## config.mk

```make
export PLATFORM = ihp-sg13g2
export DESIGN_NAME = ram_port_arbiter_flat
export DESIGN_NICKNAME = d
export VERILOG_FILES = /design/src/rtl/cpu2021_pkg.sv /design/src/rtl/ram_port_arbiter_if.sv /design/src/rtl/arb_pick2.sv /design/src/rtl/ram_port_arbiter.sv /design/src/flat_wrapper.sv
export SDC_FILE = /design/constraint.sdc
export NUM_CORES = 1
export LEC_CHECK = 0
export BUFFER_PORTS_ARGS = -buffer_cell sg13g2_buf_2
export CAP_MARGIN = 0
export CORE_MARGIN = 20
export CORE_UTILIZATION = 40
export DETAILED_ROUTE_END_ITERATION = 16
export GPL_TIMING_DRIVEN = 0
export PLACE_DENSITY = 0.91
export SYNTH_ARGS = -nofsm -noshare
export SYNTH_HDL_FRONTEND = slang
export SYNTH_SLANG_ARGS = --single-unit
```

## constraint.sdc

```tcl
create_clock -name clk -period 1.9 [get_ports clk]
set_clock_uncertainty 0.15 [all_clocks]
set_input_delay 0.19 -clock clk [delete_from_list [all_inputs] [get_ports clk]]
set_output_delay 0.19 -clock clk [all_outputs]
set_load 0.01 [all_outputs]
```

## src/rtl/cpu2021_pkg.sv

```systemverilog
// ----------------------------------------------------------------------------
// cpu2021_pkg
// Shared definitions for the RAM port arbiter slice.
//   AW, DW      : default RAM address / data widths (8K x 16 macro)
//   PRIO_FIXED  : arbitration mode, port 0 always wins a contest
//   PRIO_RR     : arbitration mode, the port not granted last wins a contest
//   arb_state_t : arbiter FSM states (open contest / locked to port 0 / port 1)
// ----------------------------------------------------------------------------
package cpu2021_pkg;

  localparam int AW = 13;
  localparam int DW = 16;

  localparam int PRIO_FIXED = 0;
  localparam int PRIO_RR    = 1;

  typedef enum logic [1:0] {
    IDLE = 2'd0,
    OWN0 = 2'd1,
    OWN1 = 2'd2
  } arb_state_t;

endpackage

```

## src/rtl/ram_port_arbiter_if.sv

```systemverilog
// ----------------------------------------------------------------------------
// ram_port_arbiter_if
// One requester port of the RAM arbiter.
//   req / we / addr / wdata / lock : request side, driven by the requester
//   gnt    : access accepted this cycle when req & gnt (combinational)
//   rvalid : read data for this port's accepted read is on rdata
//   rdata  : RAM read data, qualified by rvalid
// Modports: master = requester side, slave = arbiter side.
// ----------------------------------------------------------------------------
interface ram_port_arbiter_if
  #(parameter int AW = cpu2021_pkg::AW,
    parameter int DW = cpu2021_pkg::DW);

  logic          req;
  logic          we;
  logic [AW-1:0] addr;
  logic [DW-1:0] wdata;
  logic          lock;
  logic          gnt;
  logic          rvalid;
  logic [DW-1:0] rdata;

  modport master (output req, we, addr, wdata, lock,
                  input  gnt, rvalid, rdata);

  modport slave  (input  req, we, addr, wdata, lock,
                  output gnt, rvalid, rdata);

endinterface

```

## src/rtl/arb_pick2.sv

```systemverilog
// ----------------------------------------------------------------------------
// arb_pick2
// Combinational winner selection between two eligible requests.
//   MODE : PRIO_FIXED (port 0 wins ties) or PRIO_RR (port != last wins ties)
//   req  : eligible requests, bit N = port N
//   last : index of the port granted most recently
//   gnt  : one-hot (or zero) grant, never set without the matching req bit
// ----------------------------------------------------------------------------
module arb_pick2
  import cpu2021_pkg::*;
  #(parameter int MODE = PRIO_RR)
  (input  logic [1:0] req,
   input  logic       last,
   output logic [1:0] gnt);

  always_comb begin
    // NOTE: every output of an always_comb gets a default first, so no path
    // leaves it unassigned and no latch is inferred.
    gnt = req;
    if (req == 2'b11) begin
      if (MODE == PRIO_FIXED) begin
        gnt = 2'b01;
      end else begin
        gnt = last ? 2'b01 : 2'b10;
      end
    end
  end

endmodule

```

## src/rtl/ram_port_arbiter.sv

```systemverilog
// ----------------------------------------------------------------------------
// ram_port_arbiter
// Shares the single-port program/data RAM between the CPU core (port 0) and
// the host loader / debug port (port 1). One access per cycle, read data
// returned to the issuing port one cycle later, optional lock to keep
// ownership across a sequence of accesses.
//   clk, rst   : clock, synchronous active-high reset
//   m0, m1     : requester ports (ram_port_arbiter_if.slave)
//   ram_addr   : RAM address, 0 when nothing is granted
//   ram_wdata  : RAM write data, 0 unless a write is granted
//   ram_wrEn   : RAM write enable, granted port's we
//   ram_rdata  : RAM read data, valid one cycle after a read address
// ----------------------------------------------------------------------------
module ram_port_arbiter
  import cpu2021_pkg::*;
  #(parameter int AW        = cpu2021_pkg::AW,
    parameter int DW        = cpu2021_pkg::DW,
    parameter int PRIO_MODE = PRIO_RR)
  (input  logic                 clk,
   input  logic                 rst,
   ram_port_arbiter_if.slave    m0,
   ram_port_arbiter_if.slave    m1,
   output logic [AW-1:0]        ram_addr,
   output logic [DW-1:0]        ram_wdata,
   output logic                 ram_wrEn,
   input  logic [DW-1:0]        ram_rdata);

  arb_state_t state_q, state_d;
  logic       last_q;
  logic       rd_pend_q;
  logic       rd_owner_q;

  logic [1:0] elig;
  logic [1:0] pick;
  logic [1:0] gnt;
  logic       sel_we;

  // A locked owner masks the other port out of the contest entirely.
  always_comb begin
    elig = 2'b00;
    unique case (state_q)
      IDLE:    elig = {m1.req, m0.req};
      OWN0:    elig = {1'b0,   m0.req};
      OWN1:    elig = {m1.req, 1'b0};
      default: elig = 2'b00;
    endcase
  end

  arb_pick2 #(.MODE(PRIO_MODE)) u_pick (
    .req  (elig),
    .last (last_q),
    .gnt  (pick)
  );

  // Grants are suppressed while reset is held so the RAM sees no access.
  always_comb begin
    gnt     = rst ? 2'b00 : pick;
    state_d = state_q;
    unique case (state_q)
      IDLE: begin
        if (gnt[0] && m0.lock)      state_d = OWN0;
        else if (gnt[1] && m1.lock) state_d = OWN1;
      end
      // In OWNn the owner is always granted when it requests, so leaving
      // covers both an unlocked access and a dropped request.
      OWN0:    state_d = (gnt[0] && m0.lock) ? OWN0 : IDLE;
      OWN1:    state_d = (gnt[1] && m1.lock) ? OWN1 : IDLE;
      default: state_d = IDLE;
    endcase
  end

  // NOTE: state registers use non-blocking assignments so every flop samples
  // the pre-edge values, independent of statement order.
  always_ff @(posedge clk) begin
    if (rst) begin
      state_q    <= IDLE;
      last_q     <= 1'b1;
      rd_pend_q  <= 1'b0;
      rd_owner_q <= 1'b0;
    end else begin
      state_q <= state_d;
      if (|gnt) last_q <= gnt[1];
      rd_pend_q  <= (|gnt) && !sel_we;
      rd_owner_q <= gnt[1];
    end
  end

  // RAM mux: at most one grant bit is set, so gnt[1] selects the port.
  always_comb begin
    sel_we    = gnt[1] ? m1.we : m0.we;
    ram_wrEn  = (|gnt) && sel_we;
    ram_addr  = '0;
    ram_wdata = '0;
    if (|gnt) ram_addr = gnt[1] ? m1.addr : m0.addr;
    if (ram_wrEn) ram_wdata = gnt[1] ? m1.wdata : m0.wdata;
  end

  assign m0.gnt    = gnt[0];
  assign m1.gnt    = gnt[1];
  assign m0.rvalid = rd_pend_q && !rd_owner_q;
  assign m1.rvalid = rd_pend_q &&  rd_owner_q;
  assign m0.rdata  = ram_rdata;
  assign m1.rdata  = ram_rdata;

endmodule
```

## src/flat_wrapper.sv

```systemverilog
// flat-port wrapper written by rule: the top's interface ports become plain ports
module ram_port_arbiter_flat import cpu2021_pkg::*;
#(parameter int AW        = cpu2021_pkg::AW,
    parameter int DW        = cpu2021_pkg::DW,
    parameter int PRIO_MODE = PRIO_RR)
  (clk, rst, ram_addr, ram_wdata, ram_wrEn, ram_rdata, m0_req, m0_we, m0_addr, m0_wdata, m0_lock, m0_gnt, m0_rvalid, m0_rdata, m1_req, m1_we, m1_addr, m1_wdata, m1_lock, m1_gnt, m1_rvalid, m1_rdata);
  ram_port_arbiter_if #(.AW(AW), .DW(DW)) m0_i ();
  ram_port_arbiter_if #(.AW(AW), .DW(DW)) m1_i ();
  input  logic clk;
  input  logic rst;
  output logic [AW-1:0] ram_addr;
  output logic [DW-1:0] ram_wdata;
  output logic ram_wrEn;
  input  logic [DW-1:0] ram_rdata;
  input wire logic [$bits(m0_i.req)-1:0] m0_req;
  input wire logic [$bits(m0_i.we)-1:0] m0_we;
  input wire logic [$bits(m0_i.addr)-1:0] m0_addr;
  input wire logic [$bits(m0_i.wdata)-1:0] m0_wdata;
  input wire logic [$bits(m0_i.lock)-1:0] m0_lock;
  output wire logic [$bits(m0_i.gnt)-1:0] m0_gnt;
  output wire logic [$bits(m0_i.rvalid)-1:0] m0_rvalid;
  output wire logic [$bits(m0_i.rdata)-1:0] m0_rdata;
  input wire logic [$bits(m1_i.req)-1:0] m1_req;
  input wire logic [$bits(m1_i.we)-1:0] m1_we;
  input wire logic [$bits(m1_i.addr)-1:0] m1_addr;
  input wire logic [$bits(m1_i.wdata)-1:0] m1_wdata;
  input wire logic [$bits(m1_i.lock)-1:0] m1_lock;
  output wire logic [$bits(m1_i.gnt)-1:0] m1_gnt;
  output wire logic [$bits(m1_i.rvalid)-1:0] m1_rvalid;
  output wire logic [$bits(m1_i.rdata)-1:0] m1_rdata;
  assign m0_i.req = m0_req;
  assign m0_i.we = m0_we;
  assign m0_i.addr = m0_addr;
  assign m0_i.wdata = m0_wdata;
  assign m0_i.lock = m0_lock;
  assign m0_gnt = m0_i.gnt;
  assign m0_rvalid = m0_i.rvalid;
  assign m0_rdata = m0_i.rdata;
  assign m1_i.req = m1_req;
  assign m1_i.we = m1_we;
  assign m1_i.addr = m1_addr;
  assign m1_i.wdata = m1_wdata;
  assign m1_i.lock = m1_lock;
  assign m1_gnt = m1_i.gnt;
  assign m1_rvalid = m1_i.rvalid;
  assign m1_rdata = m1_i.rdata;
  ram_port_arbiter #(.AW(AW), .DW(DW), .PRIO_MODE(PRIO_MODE)) u_core (.clk(clk), .rst(rst), .m0(m0_i), .m1(m1_i), .ram_addr(ram_addr), .ram_wdata(ram_wdata), .ram_wrEn(ram_wrEn), .ram_rdata(ram_rdata));
endmodule
```

==> run_results.csv, run 1 <==
group,metric,value,unit
critical_path,worstPathCellList,"buf_2, buf_1, inv_2, buf_2, and3_1, buf_8, buf_2, buf_8, buf_2, mux2_1, buf_2",
cells_and_area,multiInputGateArea,1350,um2
drt,wl_per_cell,24.2,um
power_and_ir_drop,power_density,147,nW/um2
timing,max_freq,0.551,GHz
floorplanning,tap-cell-count,0,
timing,tns,0,ns
place,io_buffers,128,
place,routabilityCongestion,0.606,
cells_and_area,syn_to_final_growth,67.7,%
power_and_ir_drop,irDropWorstVdd,5440,uV
drt,drc,0,
synth,synth_seq_cells,5,
floorplanning,ios,148,
critical_path,arrival,1.47,ns
timing,setup_viol,0,
global_routing,globalRoute.totalOverflow,0,
critical_path,critPathBufInv,9,
synth,ys.flop_type,"dfrbpq_1",
clock_tree,clock-sinks,5,
critical_path,rrSetupSlack,0.53,ns
synth,ys_types,23,
drt,totalWireLength,8180,um
timing,finalCritPeriodShare,0.955,
critical_path,start_kind,"primary input",
timing,rsz0062_at_grt,"no",
clock_tree,clk_pin_slew_worst_paths,0.03,ns
floorplanning,start_util,0.420,
clock_tree,cts-root-buf,"buf_4",
run_status,status,"finished clean",
cells_and_area,mostFrequentLayoutCell,"buf_2",
clock_tree,clock_path_buffers,2,
cells_and_area,fin_nets,421,
place,place_area,3350,um2
clock_tree,clock_latency,0.16,ns
place,dp_hpwl,7250,um
cells_and_area,insertedDiodeCount,0,
synth,synth_seq_area_share,0.121,
synth,avgSynthCellArea,11.0,um2
power_and_ir_drop,leakage,113,nW
timing,worst_pin_slew,0.232,ns
timing,finalHoldViolations,0,
critical_path,crit_top_cell,"buf_2",
critical_path,crit_path_top_delay_cell,"mux2_1",
drt,viasPerCell,5.05,
global_routing,grt_pass1_vias,1670,
critical_path,slowest_delay,0.20,ns
clock_tree,cts_setup_buffers,0,
floorplanning,fp.dieH,111,um
job,timing.max_cap.violations,0,
synth,syn_inst,184,
clock_tree,cts_tree,"built",
floorplanning,core.rowCount,18,
global_routing,grt_pass1_wl,11800,um
cells_and_area,design_area,3410,um2
drt,drt_iter0_drc,136,
cells_and_area,n_fill_cell,269,
timing,drv_slew,0,
timing,timing.final.crit_period,1.81,ns
drt,drt_pass1_iterations,4,
floorplanning,core,4830,um2
clock_tree,cts-hold-fix-buffers,0,
timing,slew_headroom,0.908,
critical_path,cp_data_required_time,1.56,ns
global_routing,grt_max_degree,9,
synth,yosys_warnings,1,
floorplanning,fp.dieW,111,um
critical_path,cp-end-kind,"output pin",
cells_and_area,post_route_cells_drive_above_1_share,0.429,
timing,whs,0.0259,ns
timing,fanout_violations,0,
critical_path,path_delay_family,"buffers and inverters",
global_routing,antenna_found_initial,0,
clock_tree,cts_buffers,3,
critical_path,crit_fanout,8,
synth,synth_top_cell_area_share,0.150,
clock_tree,htreeDepth,1,
critical_path,path_class,"in2out",
synth,yosys.area.top_type,"buf_1",
synth,netlist_area,2030,um2
min_path,min_path_type,"in2reg",
floorplanning,die-area,12400,um2
drt,antenna_left,0,
power_and_ir_drop,p_total,0.502,mW
cells_and_area,mostFrequentLayoutCells,"buf_2 (138), buf_1 (57), and2_1 (18), o21ai_1 (17), nand3b_1 (17)",
cells_and_area,regArea,245,um2
synth,ys_top_cells_by_area,"buf_1 (15%), mux2_1 (14%), dfrbpq_1 (12%)",
global_routing,track_usage,0.0870,
drt,dr_total_vias,1706,
[synthesized netlist by cell type (all sizes together) (2+ instances only)]
cell / number
buf: 51
nor2b: 3
nand2: 14
mux2: 16
a21oi: 16
dfrbpq: 5
and3: 2
nor2: 2
nand4: 14
inv: 2
o21ai: 17
nand2b: 2
nand3b: 17
and2: 18
[kinds of logic (layout without fill, tap and decap cells)]
logic type / after synthesis / in the layout / synth area share
and+or+nand+nor: 75 / 75 / 0.369
buffers and inverters: 53 / 203 / 0.211
AOI/OAI and AO/OA: 34 / 34 / 0.154
muxes: 16 / 16 / 0.143
DFF: 5 / 5 / 0.121
other: 1 / 5 / 0.00357
[report_power, final]
group          total (mW)  switching (mW)  internal (mW)
sequential          0.150         0.00220          0.148
clock              0.0913          0.0322         0.0591
combinational       0.261           0.121          0.140
total               0.502           0.155          0.347
[worst reg2reg max path, stage by stage, from the launching register on]
cell	delay [ns]
dfrbpq_1	0.19
nand3b_1	0.07
buf_2	0.12
and3_1	0.15
buf_8	0.08
buf_2	0.14
buf_8	0.11
buf_2	0.14
and2_1	0.11
[layout make-up]
type	count	area share
plain buffers	51	0.122
clock buffers	3	0.0128
clock inverters	1	0.00160
inverters	2	0.00373
multi-input cells	125	0.397
flip-flops and latches	5	0.0719
tie cells	5	0.0106
repair buffers	146	0.381
[through the flow]
stage	utilization	worst slack (ns)	instances
global route	0.705	0.00721	338
global placement	0.667	0.509	316
CTS	0.705	0.0307	338
floorplan	-	0.717	188
finish	0.705	0.0864	338
detailed placement	0.694	-0.150	334
[per-layer routing]
layer,routed length [um],GRT usage,vias to the layer above
Metal1,-,-,909
Metal2,4610,0.233,746
Metal4,204,0.000786,0
Metal3,3370,0.128,51
Metal5,0,0,-
[registers in the layout, summed over array words and instances, names as in the netlist]
register	flops
u_core.rd_owner_q	1
u_core.rd_pend_q	1
u_core.state_q	2
u_core.last_q	1
[timing repair]
action,in CTS,in global routing
endpoints found under the setup margin,7,7
pin swaps,0,0
resized for setup,2,1
[final timing paths]
kind,startpoint,end,cells past startpoint
min reg2reg,u_core.last_q,u_core.last_q,1
max reg2reg,u_core.state_q[1],u_core.state_q[1],8
max,rst,ram_wdata[11],11
min,m1_lock,u_core.state_q[1],2
(Power assumes the default switching activity.)
==> run 2: changes to the inputs <==
Settings changed: MAX_ROUTING_LAYER set to Metal4.
==> run 2 against run 1 <==
Net effect: register-to-register slack is essentially flat; non-clock buffer count unchanged; routed wire length is essentially flat; maximum frequency up 0.46%; total power fell by 0.19%; combinational power about the same; flip-flop and latch count unchanged; highest routed layer unchanged; via count decreased by 1.2%; sequential share of layout area is the same.
==> run_results.csv, run 2 (same netlist as run 1, synthesis figures left out) <==
group,metric,value,unit
timing,final.setup.worst_slack,0.0947,ns
timing,max_freq,0.554,GHz
timing,setup_viol,0,
critical_path,path_class,"in2out",
timing,tns,0,ns
floorplanning,core.rowCount,18,
cells_and_area,insertedDiodeCount,0,
drt,drc,0,
cells_and_area,n_fill_cell,269,
clock_tree,clock_latency,0.16,ns
global_routing,antenna_found_initial,0,
timing,rsz0062_at_grt,"no",
cells_and_area,regMostFlops,"u_core.state_q",
power_and_ir_drop,irDropWorstVdd,5390,uV
run_status,status,"finished clean",
clock_tree,htreeDepth,1,
drt,antenna_left,0,
cells_and_area,mostFrequentLayoutCell,"buf_2",
min_path,hold_path_depth,2,
cells_and_area,fin_nets,421,
critical_path,crit_fanout,8,
global_routing,globalRoute.totalOverflow,0,
critical_path,arrival,1.47,ns
clock_tree,cts_buffers,3,
power_and_ir_drop,leakage,113,nW
clock_tree,clock-sinks,5,
timing,worst_pin_slew,0.225,ns
critical_path,cp_data_required_time,1.56,ns
floorplanning,die-area,12400,um2
floorplanning,fp.dieW,111,um
critical_path,reg2reg_depth,8,
clock_tree,cts_setup_buffers,0,
timing,timing.final.crit_period,1.81,ns
critical_path,start_kind,"primary input",
min_path,min_path_type,"in2reg",
cells_and_area,largest_reg_flops,2,
drt,drt_pass1_iterations,4,
clock_tree,cts_tree,"built",
global_routing,track_usage,0.121,
job,timing.max_cap.violations,0,
drt,wl_per_cell,24.2,um
critical_path,cp-end-kind,"output pin",
cells_and_area,post_route_cells_drive_above_1_share,0.429,
floorplanning,ios,148,
cells_and_area,mostFrequentLayoutCells,"buf_2 (138), buf_1 (57), and2_1 (18), o21ai_1 (17), nand3b_1 (17)",
clock_tree,clk_pin_slew_worst_paths,0.03,ns
power_and_ir_drop,power_density,147,nW/um2
global_routing,grt_pass1_wl,11700,um
drt,totalWireLength,8180,um
place,io_buffers,128,
place,place_area,3350,um2
timing,finalCritPeriodShare,0.950,
timing,fanout_violations,0,
place,dp_hpwl,7250,um
clock_tree,clock_path_buffers,2,
drt,viasPerCell,4.99,
floorplanning,start_util,0.420,
timing,drv_slew,0,
global_routing,grt_pass1_vias,1687,
clock_tree,cts-root-buf,"buf_4",
floorplanning,tap-cell-count,0,
timing,slew_headroom,0.910,
drt,drt_iter0_drc,118,
clock_tree,cts-hold-fix-buffers,0,
cells_and_area,syn_to_final_growth,67.7,%
place,pre_cts_ws,-0.150,ns
place,routabilityCongestion,0.761,
floorplanning,fp.dieH,111,um
floorplanning,core,4830,um2
drt,dr_total_vias,1686,
global_routing,grt_max_degree,9,
timing,finalHoldViolations,0,
cells_and_area,design_area,3410,um2
## run 2: final timing paths
| path | to | from | slack, ns |
|---|---|---|---|
| setup / recovery | ram_wdata[11] | rst | 0.09 |
| hold / removal | u_core.state_q[1] | m1_lock | 0.03 |
| setup reg to reg | u_core.state_q[1] | u_core.state_q[1] | 0.53 |
| hold reg to reg | u_core.last_q | u_core.last_q | 0.19 |
## run 2: per-stage QoR
step                      hold slack [ns]  instances  power [mW]   util
final                              0.0271        338       0.501  0.705
after global routing               0.0311        338       0.531  0.705
after CTS                          0.0229        338       0.504  0.705
after detailed placement            0.184        334       0.411  0.694
after global placement              0.180        316       0.397  0.667
after floorplan                     0.127        188       0.283      -
## run 2: metal layers
| layer | GRT usage | up-vias | wire length (um) | share of wire |
|---|---|---|---|---|
| Metal1 | - | 909 | - | - |
| Metal2 | 0.232 | 731 | 4630 | 0.57 |
| Metal3 | 0.128 | 46 | 3350 | 0.41 |
| Metal4 | 0.000786 | 0 | 198 | 0.024 |
| Metal5 | - | - | 0 | 0 |
## run 2: layout make-up
| type | instances | area [um2] | share of cell area |
|---|---|---|---|
| multi-input cells | 125 | 1350 | 0.397 |
| repair buffers | 146 | 1300 | 0.381 |
| plain buffers | 51 | 415 | 0.122 |
| flip-flops and latches | 5 | 245 | 0.0719 |
| clock buffers | 3 | 43.5 | 0.0128 |
| tie cells | 5 | 36.3 | 0.0106 |
| inverters | 2 | 12.7 | 0.00373 |
| clock inverters | 1 | 5.44 | 0.00160 |
## run 2: power by group
| part | internal [mW] | switching (mW) | total (mW) |
|---|---|---|---|
| combinational | 0.140 | 0.121 | 0.261 |
| clock | 0.0591 | 0.0313 | 0.0904 |
| sequential | 0.148 | 0.00218 | 0.150 |
| total | 0.347 | 0.154 | 0.501 |
## run 2: worst max-delay path, stage by stage
cell and delay, ns:
buf_2 0.07, buf_1 0.14, inv_2 0.06, buf_2 0.12
and3_1 0.14, buf_8 0.08, buf_2 0.14, buf_8 0.11
buf_2 0.13, mux2_1 0.19, buf_2 0.09
## run 2: repair_timing
action                     CTS  global route
gates resized for setup      2             1
pin swaps                    0             0
setup endpoints to repair    7             7
==> run 3: changes to the inputs <==
Settings changed: RECOVER_POWER set to 50.
Clock period 1.9 ns to 2.3 ns, I/O delays scaled along.
==> run 3 against run 2 <==
Net effect: via count is 0.65% higher; utilization is 1.4 points lower; routed wire length is 0.51% lower; non-clock buffer count stayed put; clock power is 18% lower; sequential power is 17% lower; die area stayed put; combinational power is 20% lower; final cell count stayed put.
==> run_results.csv, run 3 (same netlist as run 1, synthesis figures left out) <==
group,metric,value,unit
clock_tree,cts_resized,0,
drt,wl_metal4,317,um
global_routing,antenna_found_initial,0,
drt,antenna_left,0,
drt,totalWireLength,8130,um
cells_and_area,insertedDiodeCount,0,
clock_tree,cts-root-buf,"buf_4",
critical_path,rrSetupSlack,0.74,ns
clock_tree,cts_tree,"built",
timing,slew_headroom,0.905,
clock_tree,cts-hold-fix-buffers,0,
min_path,min_path_type,"in2reg",
power_and_ir_drop,power_density,122,nW/um2
drt,wl_per_cell,24.1,um
timing,timing.final.crit_period,2.16,ns
drt,highest_layer,"Metal4",
timing,fanout_violations,0,
global_routing,grt_pass1_wl,11700,um
cells_and_area,mostFrequentLayoutCells,"buf_2 (101), buf_1 (94), and2_1 (18), o21ai_1 (17), nand3b_1 (17)",
place,routabilityCongestion,0.761,
timing,finalCritPeriodShare,0.939,
clock_tree,clock_path_buffers,2,
critical_path,start_kind,"primary input",
critical_path,arrival,1.78,ns
floorplanning,core.rowCount,18,
cells_and_area,fin_nets,421,
clock_tree,cts_buffers,3,
drt,route.metal3.wl,3360,um
power_and_ir_drop,p_sw,0.126,mW
cells_and_area,design_area,3340,um2
timing,worst_pin_slew,0.238,ns
global_routing,track_usage,0.121,
power_and_ir_drop,power_frac_comb,0.511,
timing,rsz0062_at_grt,"no",
power_and_ir_drop,leakage,111,nW
floorplanning,ios,148,
critical_path,cp_data_required_time,1.92,ns
power_and_ir_drop,swShare,0.310,
critical_path,cp-end-kind,"output pin",
drt,drt_pass1_iterations,4,
power_and_ir_drop,irDropWorstVdd,4590,uV
clock_tree,clock-sinks,5,
clock_tree,cts_setup_buffers,0,
clock_tree,htreeDepth,1,
floorplanning,die-area,12400,um2
floorplanning,fp.dieH,111,um
critical_path,crit_fanout,8,
floorplanning,core,4830,um2
floorplanning,start_util,0.420,
cells_and_area,regMostFlops,"u_core.state_q",
critical_path,path_class,"in2out",
cells_and_area,mostFrequentLayoutCell,"buf_2",
timing,setup_viol,0,
timing,finalHoldViolations,0,
global_routing,grt_pass1_vias,1687,
global_routing,globalRoute.totalOverflow,0,
clock_tree,clk_pin_slew_worst_paths,0.03,ns
cells_and_area,post_route_cells_drive_above_1_share,0.317,
drt,dr_total_vias,1697,
clock_tree,clock_latency,0.16,ns
cells_and_area,largest_reg_flops,2,
power_and_ir_drop,clkPwrFrac,0.183,
timing,max_freq,0.463,GHz
drt,metal2_length,4450,um
place,io_buffers,128,
global_routing,grt_max_degree,9,
floorplanning,fp.dieW,111,um
cells_and_area,syn_to_final_growth,64.3,%
timing,tns,0,ns
timing,drv_slew,0,
place,dp_hpwl,7250,um
drt,drc,0,
place,place_area,3350,um2
floorplanning,tap-cell-count,0,
drt,drt_iter0_drc,98,
job,timing.max_cap.violations,0,
power_and_ir_drop,seq_power_share,0.305,
drt,viasPerCell,5.02,
power_and_ir_drop,p_int,0.280,mW
run_status,status,"finished clean",
-- run 3: final cells by class --
cell class,count,area (um2)
Timing Repair Buffer,146,1230
Fill cell,294,1500
Multi-Input combinational cell,125,1350
Sequential cell,5,245
Clock inverter,1,5.44
Inverter,2,10.9
Buffer,51,415
Tie cell,5,36.3
Clock buffer,3,43.5
-- run 3: worst max-delay path, stage by stage --
cell	delay, ns
buf_2	0.07
buf_1	0.13
inv_1	0.08
buf_1	0.17
and3_1	0.17
buf_8	0.08
buf_1	0.21
buf_8	0.14
buf_1	0.20
mux2_1	0.22
buf_2	0.09
-- run 3: path summary, 6_finish.rpt --
path | startpoint | to | cells past startpoint
setup / recovery | rst | ram_wdata[11] | 11
hold / removal | m1_lock | u_core.state_q[1] | 2
setup reg to reg | u_core.state_q[1] | u_core.state_q[1] | 8
hold reg to reg | u_core.last_q | u_core.last_q | 1
-- run 3: per-stage QoR --
stage                     utilization  power (mW)  hold WS [ns]  worst slack, ns  instances
after global routing            0.691       0.433        0.0711           0.0337        338
final                           0.691       0.407        0.0674            0.141        338
after detailed placement        0.694       0.339         0.184            0.170        334
after CTS                       0.704       0.416        0.0629            0.162        338
after floorplan                     -       0.234         0.165             1.04        188
after global placement          0.667       0.328         0.180            0.829        316
-- run 3: power by group through the flow --
stage | clock network, mW | logic [mW] | registers [mW]
floorplan | 0 | 0.109 | 0.125
global placement | 0 | 0.203 | 0.125
detailed placement | 0 | 0.214 | 0.125
CTS | 0.0771 | 0.215 | 0.124
global route | 0.0823 | 0.226 | 0.124
finish | 0.0745 | 0.208 | 0.124
-- run 3: routing by layer --
metal | vias up | track usage
Metal5 | - | -
Metal2 | 735 | 0.232
Metal3 | 53 | 0.128
Metal4 | 0 | 0.000786
Metal1 | 909 | -
